<file path="config.mk">
export PLATFORM = asap7
export DESIGN_NAME = spi_cmd_rx_flat
export DESIGN_NICKNAME = d
export VERILOG_FILES = /design/src/rtl/spi_cmd_rx_if.sv /design/src/rtl/spi_cmd_rx.sv /design/src/flat_wrapper.sv
export SDC_FILE = /design/constraint.sdc
export NUM_CORES = 1
export LEC_CHECK = 0
export BUFFER_PORTS_ARGS = -buffer_cell BUFx2_ASAP7_75t_R
export CAP_MARGIN = 20
export CORE_ASPECT_RATIO = 0.6
export CORE_MARGIN = 3
export CORE_UTILIZATION = 55
export CORNER = TC
export CTS_CLUSTER_DIAMETER = 20
export DETAILED_ROUTE_END_ITERATION = 7
export GPL_ROUTABILITY_DRIVEN = 1
export GPL_TIMING_DRIVEN = 0
export HOLD_SLACK_MARGIN = 5.0
export PLACE_DENSITY = 0.74
export SLEW_MARGIN = 20
export SYNTH_ARGS = -nofsm -noshare
export SYNTH_HDL_FRONTEND = slang
export SYNTH_SLANG_ARGS = --single-unit
</file>
<file path="constraint.sdc">
# times in ps, capacitances in fF
create_clock -name clk -period 550 [get_ports clk]
set_input_delay 27.5 -clock clk [delete_from_list [all_inputs] [get_ports clk]]
set_output_delay 27.5 -clock clk [all_outputs]
set_load 2 [all_outputs]
</file>
<file path="src/rtl/spi_cmd_rx_if.sv">
// Byte stream between the SPI command receiver and the control unit.
// The receiver presents a show-ahead head byte; the control unit pops with next.
interface spi_cmd_rx_if;
    logic [7:0] out_byte;
    logic       out_valid;
    logic       next;

    modport master (
        output out_byte,
        output out_valid,
        input  next
    );

    modport slave (
        input  out_byte,
        input  out_valid,
        output next
    );
endinterface

</file>
<file path="src/rtl/spi_cmd_rx.sv">
// SPI mode-0 slave that deserialises command bytes into a show-ahead FIFO
// and returns a status byte {overflow, 2'b00, count} on MISO at frame start.
module spi_cmd_rx #(
    parameter int unsigned FIFO_DEPTH  = 16,
    parameter int unsigned SYNC_STAGES = 2
) (
    input  logic                          clk,
    input  logic                          reset,
    input  logic                          spi_sck,
    input  logic                          spi_mosi,
    input  logic                          spi_cs_n,
    output logic                          spi_miso,
    spi_cmd_rx_if.master                  byte_if,
    output logic [$clog2(FIFO_DEPTH):0]   fifo_count,
    output logic                          overflow,
    output logic                          rx_active
);

    localparam int unsigned AW = $clog2(FIFO_DEPTH);
    localparam int unsigned CW = AW + 1;

    typedef enum logic [0:0] {StIdle, StRecv} state_e;

    // CS synchroniser resets to "asserted" so a frame already in progress at
    // reset release never looks like a fresh falling edge.
    logic [SYNC_STAGES-1:0] sck_sync, mosi_sync, cs_sync;
    logic                   sck_dly, cs_dly;

    always_ff @(posedge clk or negedge reset) begin
        if (!reset) begin
            sck_sync  <= '0;
            mosi_sync <= '0;
            cs_sync   <= '0;
            sck_dly   <= 1'b0;
            cs_dly    <= 1'b0;
        end else begin
            sck_sync  <= {sck_sync[SYNC_STAGES-2:0], spi_sck};
            mosi_sync <= {mosi_sync[SYNC_STAGES-2:0], spi_mosi};
            cs_sync   <= {cs_sync[SYNC_STAGES-2:0], spi_cs_n};
            sck_dly   <= sck_sync[SYNC_STAGES-1];
            cs_dly    <= cs_sync[SYNC_STAGES-1];
        end
    end

    logic sck_s, mosi_s, cs_s;
    logic sck_rise, sck_fall, cs_fall, cs_rise;

    assign sck_s    = sck_sync[SYNC_STAGES-1];
    assign mosi_s   = mosi_sync[SYNC_STAGES-1];
    assign cs_s     = cs_sync[SYNC_STAGES-1];
    assign sck_rise = sck_s & ~sck_dly;
    assign sck_fall = ~sck_s & sck_dly;
    assign cs_fall  = ~cs_s & cs_dly;
    assign cs_rise  = cs_s & ~cs_dly;

    state_e          state_q;
    logic [2:0]      bit_cnt_q;
    logic [7:0]      rx_sr_q;
    logic [7:0]      miso_sr_q;
    logic            ovf_q;

    logic [AW-1:0]   wr_q, wr_d, rd_q, rd_d;
    logic [CW-1:0]   count_q, count_d;
    logic            out_valid_q;
    logic [7:0]      out_byte_q, head_d;
    logic [7:0]      mem [FIFO_DEPTH];

    logic [7:0]      rx_next;
    logic            frame_start, push_req, pop, full, push_ok, drop;
    logic [4:0]      count_sat;

    assign rx_next     = {rx_sr_q[6:0], mosi_s};
    assign frame_start = (state_q == StIdle) && cs_fall;
    assign push_req    = (state_q == StRecv) && !cs_rise && sck_rise && (bit_cnt_q == 3'd7);
    assign pop         = byte_if.next & out_valid_q;
    assign full        = (count_q == CW'(FIFO_DEPTH));
    assign push_ok     = push_req && (!full || pop);
    assign drop        = push_req && full && !pop;
    assign count_sat   = (32'(count_q) > 32'd31) ? 5'd31 : 5'(count_q);

    always_ff @(posedge clk or negedge reset) begin
        if (!reset) begin
            state_q   <= StIdle;
            bit_cnt_q <= 3'd0;
            rx_sr_q   <= 8'd0;
            miso_sr_q <= 8'd0;
            ovf_q     <= 1'b0;
        end else begin
            case (state_q)
                StIdle: begin
                    if (cs_fall) begin
                        state_q   <= StRecv;
                        bit_cnt_q <= 3'd0;
                        miso_sr_q <= {ovf_q, 2'b00, count_sat};
                    end
                end
                StRecv: begin
                    // Raising CS mid-byte simply abandons the partial bits.
                    if (cs_rise) begin
                        state_q <= StIdle;
                    end else begin
                        if (sck_rise) begin
                            rx_sr_q   <= rx_next;
                            bit_cnt_q <= bit_cnt_q + 3'd1;
                        end
                        if (sck_fall) begin
                            miso_sr_q <= {miso_sr_q[6:0], 1'b0};
                        end
                    end
                end
                default: state_q <= StIdle;
            endcase

            if (drop) begin
                ovf_q <= 1'b1;
            end else if (frame_start) begin
                ovf_q <= 1'b0;
            end
        end
    end

    always_comb begin
        wr_d    = wr_q;
        rd_d    = rd_q;
        count_d = count_q;
        if (push_ok) wr_d = wr_q + AW'(1);
        if (pop)     rd_d = rd_q + AW'(1);
        if (push_ok && !pop) begin
            count_d = count_q + CW'(1);
        end else if (pop && !push_ok) begin
            count_d = count_q - CW'(1);
        end
        // Next head may be the byte being written this very cycle.
        head_d = out_byte_q;
        if (count_d != '0) begin
            head_d = (push_ok && (rd_d == wr_q)) ? rx_next : mem[rd_d];
        end
    end

    always_ff @(posedge clk) begin
        if (push_ok) begin
            mem[wr_q] <= rx_next;
        end
    end

    always_ff @(posedge clk or negedge reset) begin
        if (!reset) begin
            wr_q        <= '0;
            rd_q        <= '0;
            count_q     <= '0;
            out_valid_q <= 1'b0;
            out_byte_q  <= 8'd0;
        end else begin
            wr_q        <= wr_d;
            rd_q        <= rd_d;
            count_q     <= count_d;
            out_valid_q <= (count_d != '0);
            out_byte_q  <= head_d;
        end
    end

    assign byte_if.out_byte  = out_byte_q;
    assign byte_if.out_valid = out_valid_q;
    assign fifo_count        = count_q;
    assign overflow          = ovf_q;
    assign rx_active         = (state_q == StRecv);
    assign spi_miso          = (state_q == StRecv) & miso_sr_q[7];

endmodule

</file>
<file path="src/flat_wrapper.sv">
// flat-port wrapper written by rule: the top's interface ports become plain ports
module spi_cmd_rx_flat 
#(
    parameter int unsigned FIFO_DEPTH  = 16,
    parameter int unsigned SYNC_STAGES = 2
)
  (clk, reset, spi_sck, spi_mosi, spi_cs_n, spi_miso, fifo_count, overflow, rx_active, byte_if_out_byte, byte_if_out_valid, byte_if_next);
  spi_cmd_rx_if byte_if_i ();
  input  logic clk;
  input  logic reset;
  input  logic spi_sck;
  input  logic spi_mosi;
  input  logic spi_cs_n;
  output logic spi_miso;
  output logic [$clog2(FIFO_DEPTH):0] fifo_count;
  output logic overflow;
  output logic rx_active;
  output wire logic [$bits(byte_if_i.out_byte)-1:0] byte_if_out_byte;
  output wire logic [$bits(byte_if_i.out_valid)-1:0] byte_if_out_valid;
  input wire logic [$bits(byte_if_i.next)-1:0] byte_if_next;
  assign byte_if_out_byte = byte_if_i.out_byte;
  assign byte_if_out_valid = byte_if_i.out_valid;
  assign byte_if_i.next = byte_if_next;
  spi_cmd_rx #(.FIFO_DEPTH(FIFO_DEPTH), .SYNC_STAGES(SYNC_STAGES)) u_core (.clk(clk), .reset(reset), .spi_sck(spi_sck), .spi_mosi(spi_mosi), .spi_cs_n(spi_cs_n), .spi_miso(spi_miso), .byte_if(byte_if_i), .fifo_count(fifo_count), .overflow(overflow), .rx_active(rx_active));
endmodule
</file>
==> results of run 1 <==
[cells in the final DEF (no fill, tap or decap), types with 31 or more instances in the layout]
master | Yosys | layout
NAND2x1 | 76 | 76
DFFHQNx1 | 128 | 128
AND2x2 | 50 | 50
OR3x1 | 31 | 31
AO21x1 | 39 | 39
INVx1 | 47 | 47
OA211x2 | 33 | 33
DFFASRHQNx1 | 50 | 50
BUFx2 | 67 | 109
TIEHIx1 | 1 | 50
AND3x1 | 79 | 79
OA21x2 | 68 | 68
AOI21x1 | 84 | 84
[critical path: cells and delay by family (launching register included)]
| family | cells | cell delay [ps] |
|---|---|---|
| DFF | 1 | 61 |
| xor gates and xnor gates | 1 | 34 |
| and+or+nand+nor | 3 | 98 |
| buffers and inverters | 4 | 155 |
| AOI/OAI and AO/OA | 1 | 43 |
[per-stage QoR]
stage	utilization, %	hold slack [ps]	total power [mW]	worst slack [ps]
2_1_floorplan	-	6.34	0.894	178
4_1_cts	62.8	7.57	1.38	138
3_5_place_dp	59.3	33.1	1.01	139
6_report	62.8	10.8	1.39	130
3_3_place_gp	59.3	33.0	1.00	139
5_1_grt	62.8	8.57	1.42	124
[kinds of logic (layout without fill, tap and decap cells)]
| kind of cell | Yosys count | count (layout) | share of synthesized area, % |
|---|---|---|---|
| buf+inv | 132 | 205 | 6.67 |
| simple gates | 295 | 295 | 20.5 |
| xor+xnor | 17 | 17 | 2.09 |
| flops | 178 | 178 | 43.1 |
| other cells | 1 | 50 | 0.0335 |
| fa+ha+maj | 1 | 1 | 0.100 |
| compound gates | 301 | 301 | 27.6 |
[registers in the layout, summed over array words and instances (netlist names)]
name                      cells
u_core.byte_if.out_byte       8
u_core.overflow               1
u_core.bit_cnt_q              3
u_core.miso_sr_q              8
u_core.sck_dly                1
u_core.cs_sync                2
u_core.byte_if.out_valid      1
u_core.mem                  128
u_core.mosi_sync              2
u_core.sck_sync               2
u_core.rx_active              1
u_core.fifo_count             5
u_core.cs_dly                 1
u_core.wr_q                   4
u_core.rx_sr_q                7
u_core.rd_q                   4
[final cells by class]
type                            instances  area (um^2)
Multi-Input combinational cell        614         65.7
Sequential cell                       178         56.3
Tie cell                               50         2.19
Clock buffer                           26         5.90
Inverter                               54         2.52
Buffer                                 78         6.20
Tap cell                               86         2.51
Timing Repair Buffer                   41         2.99
Clock inverter                          6        0.554
Fill cell                            1132         85.9
[metal layers]
layer  vias up  global-route usage [%]
M3         849                    12.9
M6           0                       0
M7           -                       0
M1        3438                       -
M4          65                    3.99
M2        5331                    21.4
M5           2                    1.79
[worst min path at each step]
| stage | start | end | slack (ps) | cells after the start |
|---|---|---|---|---|
| 2_1_floorplan | reset | u_core.bit_cnt_q[0] | 6 | 0 |
| 3_3_place_gp | spi_cs_n | u_core.cs_sync[0] | 33 | 1 |
| 3_5_place_dp | spi_sck | u_core.sck_sync[0] | 33 | 1 |
| 4_1_cts | byte_if_next | u_core.fifo_count[0] | 8 | 4 |
| 5_1_grt | byte_if_next | u_core.fifo_count[0] | 9 | 4 |
| 6_report | byte_if_next | u_core.fifo_count[0] | 11 | 4 |
[report_power, final]
part	switching, mW	internal [mW]
registers	0.0236	0.421
logic	0.302	0.258
clock network	0.150	0.233
total	0.476	0.912
[timing repair]
action,4_1_cts,5_1_grt
hold buffers,20,0
resized for setup,0,0
endpoints found under the hold margin,53,0
==> run summary, run 1 <==
Sorting the synthesized cells by area gives the leading types as DFFHQNx1 29%, DFFASRHQNx1 15%, AOI21x1 7.5%. The floorplan row count is 43. The tree is rooted in a BUFx4. The routed length on M4 came out at around 580 um.

Ranked by instance count, the synthesized netlist is headed by 128 x DFFHQNx1, 84 x AOI21x1, 79 x AND3x1. The final number of max-transition violations is 0. The starting density of the core is 56.7%. The die width came out at around 26 um.

The final route contains 9685 vias. The post-CTS clock slew at the launch and capture registers of the worst setup and hold paths is roughly 17 ps. The share of synthesized registers carrying an async set or reset came out at between 20 and 30%. The DRC violation count after routing came out at 0. For this run, the leading register cell type out of synthesis is DFFHQNx1. The critical path is of the reg2reg type.

The count of mapped cells out of synthesis came out at a little over 900. The number of standard cells in the layout, taps in and fillers out came out at 1133. The largest net degree at the start of global routing is 31. The distinct cell type count of the synthesized netlist came out at 48. The top cell type by area accounts for 28.6% of the synthesized area.

The synthesis warning total came out at 1. The maximum buffer depth of the clock tree came out at 2. The tightest min-delay check is of the in2reg type. The number of nets at the end of the flow is 1040. The post-synthesis average cell area came out at 0.141 um^2. The detailed placer's ending HPWL is 2360 um.

The start point of the critical path is u_core.fifo_count[0]. In this run the worst setup path terminates at u_core.wr_q[2]. Setup violations remaining at the end of the flow were counted as 0. The total standard cell area after synthesis is 131 um^2.

The area overhead of the layout relative to synthesis is 10.8%. Port buffering added 21 buffers. The max-capacitance violation count is 0. The sequential share of the synthesized area came out at 43.1%. Summed over all nets, wire length on M3 after detailed routing comes to about 1300 um. The post-route standard cell area excluding fillers came out at 145 um^2.

Static timing analysis puts the maximum clock frequency at about 2400 MHz. The library cell occupying the most area in the post-synthesis netlist is DFFHQNx1. Setup repair after global routing left no endpoint under its margin. The number of cells in the design after placement came out at approximately 1.1k. Dividing total power by cell area gives a power density of 9590 mW/mm^2. The height of the die came out at ~18 um. The final period utilization came out at 76.3%. The slowest cell on the critical path is DFFASRHQNx1. The final critical delay including setup and external delays came out at ~420 ps. 23 I/O pins were placed. The number of clock sinks is 178.

The average via count per standard cell came out at about 8.5. On the final layout, the worst clock skew is 6.55 ps. The worst slew margin relative to its limit came out at 55.7%. The average wire length per cell after detail routing came out at 2.85 um. At the later pin of the worst-skew pair, clock insertion delay measures 89 ps. After floorplanning, the core was sized to cover 231 um^2. The transition time at the pin with the least slew margin is 142 ps. The area after detailed placement is 137 um^2. The count of TritonRoute iterations in the first routing pass is 4.

The number of buffers added by the clock tree synthesis step came out at 17. For this block, wires on M2 add up to 1300 um. The flow ran to the end, and the final reports show no timing, DRC or antenna violations. TritonCTS built the clock tree. The cell leakage power is 130 nW. The total global-route track usage came out at roughly 8.1%. Summed over all layers, the global routing overflow is 0. The endpoint class of the critical path is a flip-flop.

The summed negative setup slack over all endpoints is 0 ps. The required time of the critical path came out at between 600 and 700 ps. The detailed router's first-iteration violation count is 324. The logic depth of the worst register-to-register path came out at 9. The launching element type of the critical path is a flip-flop.

The final weighted congestion in routability-driven placement came out at 0.632. The via count of the first global-routing pass was 7952. In this run the critical register-to-register path is captured at u_core.wr_q[2]. The delay contributed by the slowest stage of the critical path came out at 61 ps.

Cells with a size suffix above 1 make up 37.2% of the layout. The startpoint identified for the worst register-to-register timing path is u_core.fifo_count[0]. The synthesized flop and latch total is 178. The most numerous cell in the Yosys netlist is DFFHQNx1.

The critical path goes through BUFx6f, AND4x1, OA211x2, NOR3x1, BUFx6f, AND3x1, BUFx2, BUFx2, XNOR2x2. The die area came out at 465 um^2. The largest fanout on the critical path is 10. The level count of the clock H-tree came out at 4. The slack of the worst reg-to-reg path is 130 ps. Once detail routing completed, the nets flagged for antenna violations numbered 0.

The number of antenna cells inserted is 0. The worst-case IR drop observed on VDD is 6.21 mV. The number of failing hold endpoints at the final stage is 0.

The final wirelength came out at 3220 um. The first global-routing pass estimated 4720 um of wire. The number of buffers added for setup after CTS is 0. STA puts the critical path data arrival time at 489 ps.
(Power assumes the default switching activity.)
==> run 2, diff against run 1 <==
- clock period: 550 -> 435 ps (I/O delays scaled with it)
==> run summary, run 2 (synthesis gave the netlist of run 1 again) <==
Using the TritonRoute via totals, the vias-per-cell ratio works out to between 8 and 9. The slowest cell on the critical path is DFFASRHQNx1. For the final routed database, the setup TNS stands at 0 ps. The number of failing hold endpoints at the final stage came to 0.

The via count of the first global-routing pass is between 7k and 8k. The largest voltage drop on the vdd net is 7.84 mV. The number of antenna cells inserted is 0. In the routed design, unresolved DRC markers number 0.

The die area is 465 um^2. The height of the die came out at 17.9 um. The slack of the worst reg-to-reg path is 15 ps. In this run the core area contains 43 standard-cell rows. The number of clock sinks came out at 178. The core region is 231 um^2. For the worst setup path, the data arrival time is about 500 ps. Detailed routing placed a total of 600 um of wire on M4.

The total global-route track usage is 8.09%. The largest net degree at the start of global routing is 51. The final worst setup slack is around 15 ps. The transition time at the pin with the least slew margin came out at 243 ps. The signal on the critical path passes through BUFx6f, AND4x1, OA211x2, NOR3x1, BUFx6f, AND3x1, BUFx2, BUFx2, AND3x1, AOI21x1. In this run the worst hold path is classified as in2async.

The number of buffers added by the clock tree synthesis step came out at 17. Detailed placement ended at an HPWL of 2360 um. The area occupied by registers came out at around 56 um^2.

For the worst flop-to-flop path, the logic depth is 10. The final number of max-transition violations is 0. The total vias in the final route came out at 9582. On the final layout, the worst hold slack is about 16 ps. The number of cells in the design after placement came out at around 1.1k. The top register by number of flip-flops is u_core.mem.

The final critical path takes up a little over nine tenths of the cycle. The top cell types in the final layout, fill and taps aside, are 128 x DFFHQNx1, 108 x BUFx2, 84 x AOI21x1, 79 x AND3x1, 76 x NAND2x1. The startpoint identified for the worst register-to-register timing path is u_core.fifo_count[0]. The final wirelength is ~3200 um. From synthesis to final layout, the design area changed by 10.7%. The first-pass GRT wire length is 4690 um. Setup violations remaining at the end of the flow were counted as 0. The detailed router's first-iteration violation count is 294.

After global routing the overflow that remains totals 0. The post-cts gate resize count came out at 0. The layout filler cell count is 1132. The root buffer cell is BUFx4.

The register with the most flip-flops in the layout has 128 of them. STA classifies the critical path startpoint as a flip-flop. After detailed routing, the average wire length per cell comes to 2.83 um. The delay contributed by the slowest stage of the critical path is 61 ps. The later pin in the worst-skew pair is clocked with a latency of 89 ps.

The number of standard cells in the layout, taps in and fillers out came out at 1132. The final critical delay including setup and external delays is 420 ps. The required time of the critical path is 515 ps. The largest fanout on the critical path is 10. The antenna violation net count after detailed routing is 0. The floorplan step set the die width to 25.9 um. The proportion of layout cells with a drive suffix above 1 came out at ~37%. The area taken by multi-input logic gates came out at 65.7 um^2. Port buffering added 21 buffers.

The clock tree synthesis step divided the H-tree into 4 levels. Setup repair after global routing left no endpoint under its margin. The top-level I/O count came out at 23. The sum of M3 wire segment lengths after detailed routing came out at 1260 um. The final weighted congestion in routability-driven placement is 0.632. The post-CTS clock slew at the launch and capture registers of the worst setup and hold paths is 17 ps.

The max-capacitance violation count came out at 0. The maximum buffer depth of the clock tree came out at 2. The final layout contains 1039 nets.

The highest achievable clock rate came out at roughly 2400 MHz. The count of TritonRoute iterations in the first routing pass is 4. In this run the static leakage power is 130 nW. The capture point of the worst reg-to-reg path is u_core.mem[15][0]. The initial utilization of the core area, before any placement, comes to between 50% and 60%. OpenSTA, run right after detailed placement, puts the worst setup slack at around 24 ps. The commonest non-fill, non-tap cell in the layout is DFFHQNx1. The endpoint class of the critical path is a flip-flop.

The TritonCTS clock tree is built. For this block, wires on M2 add up to around 1300 um. In this run the tightest slew margin relative to its limit is 24.0%. Power spread over the standard cell area amounts to roughly 12000 mW/mm^2. The critical setup path kind is reg2reg.

The flow ran to the end, and the final reports show no timing, DRC or antenna violations. The maximum clock skew at final layout came out at between 6 and 7 ps.
run 2: changes by cell type in the layout (fill, tap and decap cells not counted):
cell,previous run,this run
BUFx2,109,108
run 2: worst max-delay path by stage:
stage / endpoint / start / depth (start not counted) / slack [ps]
finish: u_core.mem[15][0] / u_core.fifo_count[0] / 10 / 15
global route: u_core.mem[15][6] / u_core.fifo_count[0] / 10 / 9
CTS: u_core.mem[7][6] / u_core.fifo_count[0] / 10 / 23
detailed placement: u_core.mem[13][3] / u_core.fifo_count[0] / 10 / 24
global placement: u_core.mem[13][3] / u_core.fifo_count[0] / 10 / 24
floorplan: u_core.byte_if.out_byte[6] / u_core.rd_q[0] / 8 / 63
run 2: what timing repair did:
| action | 4_1_cts | 5_1_grt |
|---|---|---|
| hold endpoints to repair | 54 | 12 |
| setup buffers | 0 | 0 |
| hold buffers | 18 | 1 |
run 2: cell type report:
type / count / share of cell area, %
flip-flops and latches: 178 / 38.9
multi-input cells: 614 / 45.4
repair buffers: 40 / 2.01
well taps: 86 / 1.73
inverters: 54 / 1.74
clock inverters: 6 / 0.383
clock buffers: 26 / 4.08
tie cells: 50 / 1.51
plain buffers: 78 / 4.28
run 2: critical path: cells and delay by family (launching register included):
kind            cells  cell delay [ps]
buf+inv             4              155
compound gates      2               53
simple gates        4              134
flops               1               61
run 2: power breakdown:
group | internal [mW] | leakage (nW) | switching (mW)
Combinational | 0.326 | 84.4 | 0.382
Clock | 0.294 | 9.67 | 0.189
Sequential | 0.533 | 36.0 | 0.0298
Total | 1.15 | 130 | 0.601
run 2: routing by layer:
| layer | vias to the layer above | share of wire, % | GRT usage, % |
|---|---|---|---|
| M1 | 3436 | - | - |
| M2 | 5255 | 40 | 21.2 |
| M3 | 828 | 39 | 12.8 |
| M4 | 59 | 19 | 4.01 |
| M5 | 4 | 2.1 | 1.85 |
| M6 | 0 | 0.031 | 0 |
| M7 | - | 0 | 0 |
run 2: stage by stage:
stage	total power, mW	utilization [%]	area [um^2]
detailed placement	1.27	59.3	137
floorplan	1.13	-	133
global placement	1.27	59.3	137
global route	1.79	62.7	145
CTS	1.74	62.7	145
finish	1.75	62.7	145
==> run 3, diff against run 2 <==
- GPL_TIMING_DRIVEN: 0 -> default
==> run summary, run 3 (synthesis gave the netlist of run 1 again) <==
The run finished with clean final reports. The height of the die is approximately 18 um. The detailed placer's ending HPWL is 2130 um. The final worst setup slack came out at 14.5 ps. The detailed router's first-iteration violation count came out at 371.

The top register by number of flip-flops is u_core.mem. The proportion of layout cells with a drive suffix above 1 came out at 34.1%. Headroom to the max-slew limit came out at 25.5%. The maximum buffer depth of the clock tree is 2. The post-cts gate resize count is 0.

The H-tree generated during clock tree synthesis spans 4 levels. In the layout the commonest cells are 128 x DFFHQNx1, 84 x AOI21x1, 79 x AND3x1, 76 x NAND2x1, 68 x OA21x2. The layer flagged by global routing as most heavily used is M2. Across every metal layer, demand over resource in global routing totals 7.70%. The flip-flop count of the largest register after layout is between 100 and 150.

The startpoint identified for the worst register-to-register timing path is u_core.byte_if.out_valid. Max-cap violations in this run came to 0. For this run, the top clock speed supported by timing is 2380 MHz. The cell sitting at the root of the clock tree is a BUFx4.

The commonest non-fill, non-tap cell in the layout is DFFHQNx1. The number of cells in the design after placement is 1036. Entering global routing, the biggest net connects 51 pins. The clock insertion delay at the later pin of the skew report came out at about 90 ps.

In the final routing, the length of wire on M2 measures 1290 um. The top-level I/O count came out at 23. The count of buffers added on input and output ports is 22. The total vias in the final route came out at 9253. The total setup violations reported at the end of the flow is 0.

The post-CTS clock slew at the launch and capture registers of the worst setup and hold paths came out at 18 ps. Global routing consumed, on the M3 layer, 11.6% of the routing resources. The final number of max-transition violations came out at 0. STA classifies the critical path endpoint as a flip-flop. The final wirelength is 3020 um. The average wire length per cell after detail routing is approximately 2.8 um. The final weighted congestion in routability-driven placement came out at roughly 0.6. The power per standard cell area is 11600 mW/mm^2. The final period utilization is around 97%.

The worst setup path is launched from a flip-flop. TritonCTS built the clock tree. The number of buffers added by the clock tree synthesis step is 17.

The number of cells on the worst reg-to-reg path is 8. The count of nets left with antenna violations once routing finished came out at 0. After layout, the minimum clock period comes to 421 ps. The routed length on M4 is 487 um. The via count of the first global-routing pass came out at 7696. The fraction of M4 tracks used by global routing is 3.45%.

The area of the core region came out at 231 um^2. The post-route standard cell area excluding fillers is 140 um^2. The worst slack after detailed placement is 21.8 ps. The sum of M3 wire segment lengths after detailed routing came out at 1180 um. The maximum clock skew at final layout came out at 7.05 ps. The die area came out at 465 um^2. The number of failing hold endpoints at the final stage was 0. The number of nets at the end of the flow came out at 992.

The DRC violation count after routing is 0. The first-pass GRT wire length is 4500 um. The slack of the worst reg-to-reg path came out at 14 ps. The number of antenna cells inserted came out at 0. The cell leakage power came out at 124 nW. The worst-case IR drop observed on VDD is between 7 and 8 mV. For this run, the number of standard cells in the final layout without fillers is 1085. Once the floorplan was initialized, standard cells occupied 56.7% of the core.

After detailed routing, the number of vias per cell comes to 8.53. The critical path is of the reg2reg type. The transition time at the pin with the least slew margin came out at 238 ps. The number of clock sinks came out at 178. The required time of the critical path is ~500 ps. The area after detailed placement came out at 134 um^2. The floorplan row count came out at 43. The die width is 25.9 um. The sum of overflow across all layers after global routing came out at 0. The summed negative setup slack over all endpoints came out at 0 ps. The core utilization of the finished layout is between 60% and 70%.

The M2 track utilization from global routing came out at between 20% and 30%. The largest fanout on the critical path is 11. The area overhead of the layout relative to synthesis came out at 7.37%. The capture point of the worst reg-to-reg path is u_core.byte_if.out_byte[6]. Setup repair after global routing left no endpoint under its margin. The first detailed-routing pass ran for 4 iterations. Data on the critical path arrives at its endpoint at 486 ps.

The class of the most critical hold timing path is in2async.
[run 3: cell types whose count changed in the layout (fill, tap and decap cells not counted)]
cell	before	now
BUFx4f	2	0
INVx4	0	3
BUFx2	108	40
BUFx6f	5	1
BUFx24	4	0
BUFx3	4	31
INVx5	3	2
INVx6	2	3
BUFx8	0	1
INVx2	7	6
INVx8	0	1
CKINVDCx5p33	0	2
BUFx10	19	17
[run 3: worst max-delay path: stages (launching register included)]
cell and delay (ps):
DFFASRHQNx1 98, INVx6 24, AND4x1 41, XOR2x2 41
INVx2 30, XNOR2x2 42, OR5x1 58, OA211x2 47
OAI22x1 15
[run 3: worst max path at each step]
| stage | from | end | depth (start not counted) |
|---|---|---|---|
| finish | u_core.byte_if.out_valid | u_core.byte_if.out_byte[6] | 8 |
| global route | u_core.byte_if.out_valid | u_core.byte_if.out_byte[6] | 9 |
| CTS | u_core.byte_if.out_valid | u_core.byte_if.out_byte[6] | 8 |
| detailed placement | u_core.byte_if.out_valid | u_core.byte_if.out_byte[4] | 9 |
| global placement | u_core.byte_if.out_valid | u_core.byte_if.out_byte[4] | 9 |
| floorplan | u_core.rd_q[0] | u_core.byte_if.out_byte[6] | 8 |
[run 3: stage by stage]
stage / power, mW / hold WS (ps)
2_1_floorplan: 1.13 / 0.587
3_3_place_gp: 1.23 / 27.3
3_5_place_dp: 1.23 / 27.3
4_1_cts: 1.62 / 6.49
5_1_grt: 1.67 / 6.00
6_report: 1.62 / 4.14
[run 3: timing repair]
| action | CTS | global route |
|---|---|---|
| hold buffers | 17 | 0 |
| hold endpoints to repair | 53 | 0 |
| setup buffers | 0 | 0 |
[run 3: power by group]
part           internal [mW]  switching, mW  total, mW
combinational          0.306          0.330      0.636
clock                  0.200          0.197      0.397
sequential             0.532         0.0563      0.589
total                   1.04          0.584       1.62
[run 3: per-layer routing]
| layer | up-vias | part of all wire, % |
|---|---|---|
| M1 | 3342 | - |
| M2 | 5085 | 43 |
| M3 | 779 | 39 |
| M4 | 47 | 16 |
| M5 | 0 | 1.7 |
| M6 | 0 | 0 |
| M7 | - | 0 |
[run 3: cell type report]
cell class                 instances  area (um^2)
clock inverter                    11         1.56
tie                               50         2.19
tap                               86         2.51
inverter                          54         2.52
fill                            1150         90.4
clock buffer                      21         3.92
multi-input combinational        614         65.7
timing repair buffer              71         5.70
sequential                       178         56.3
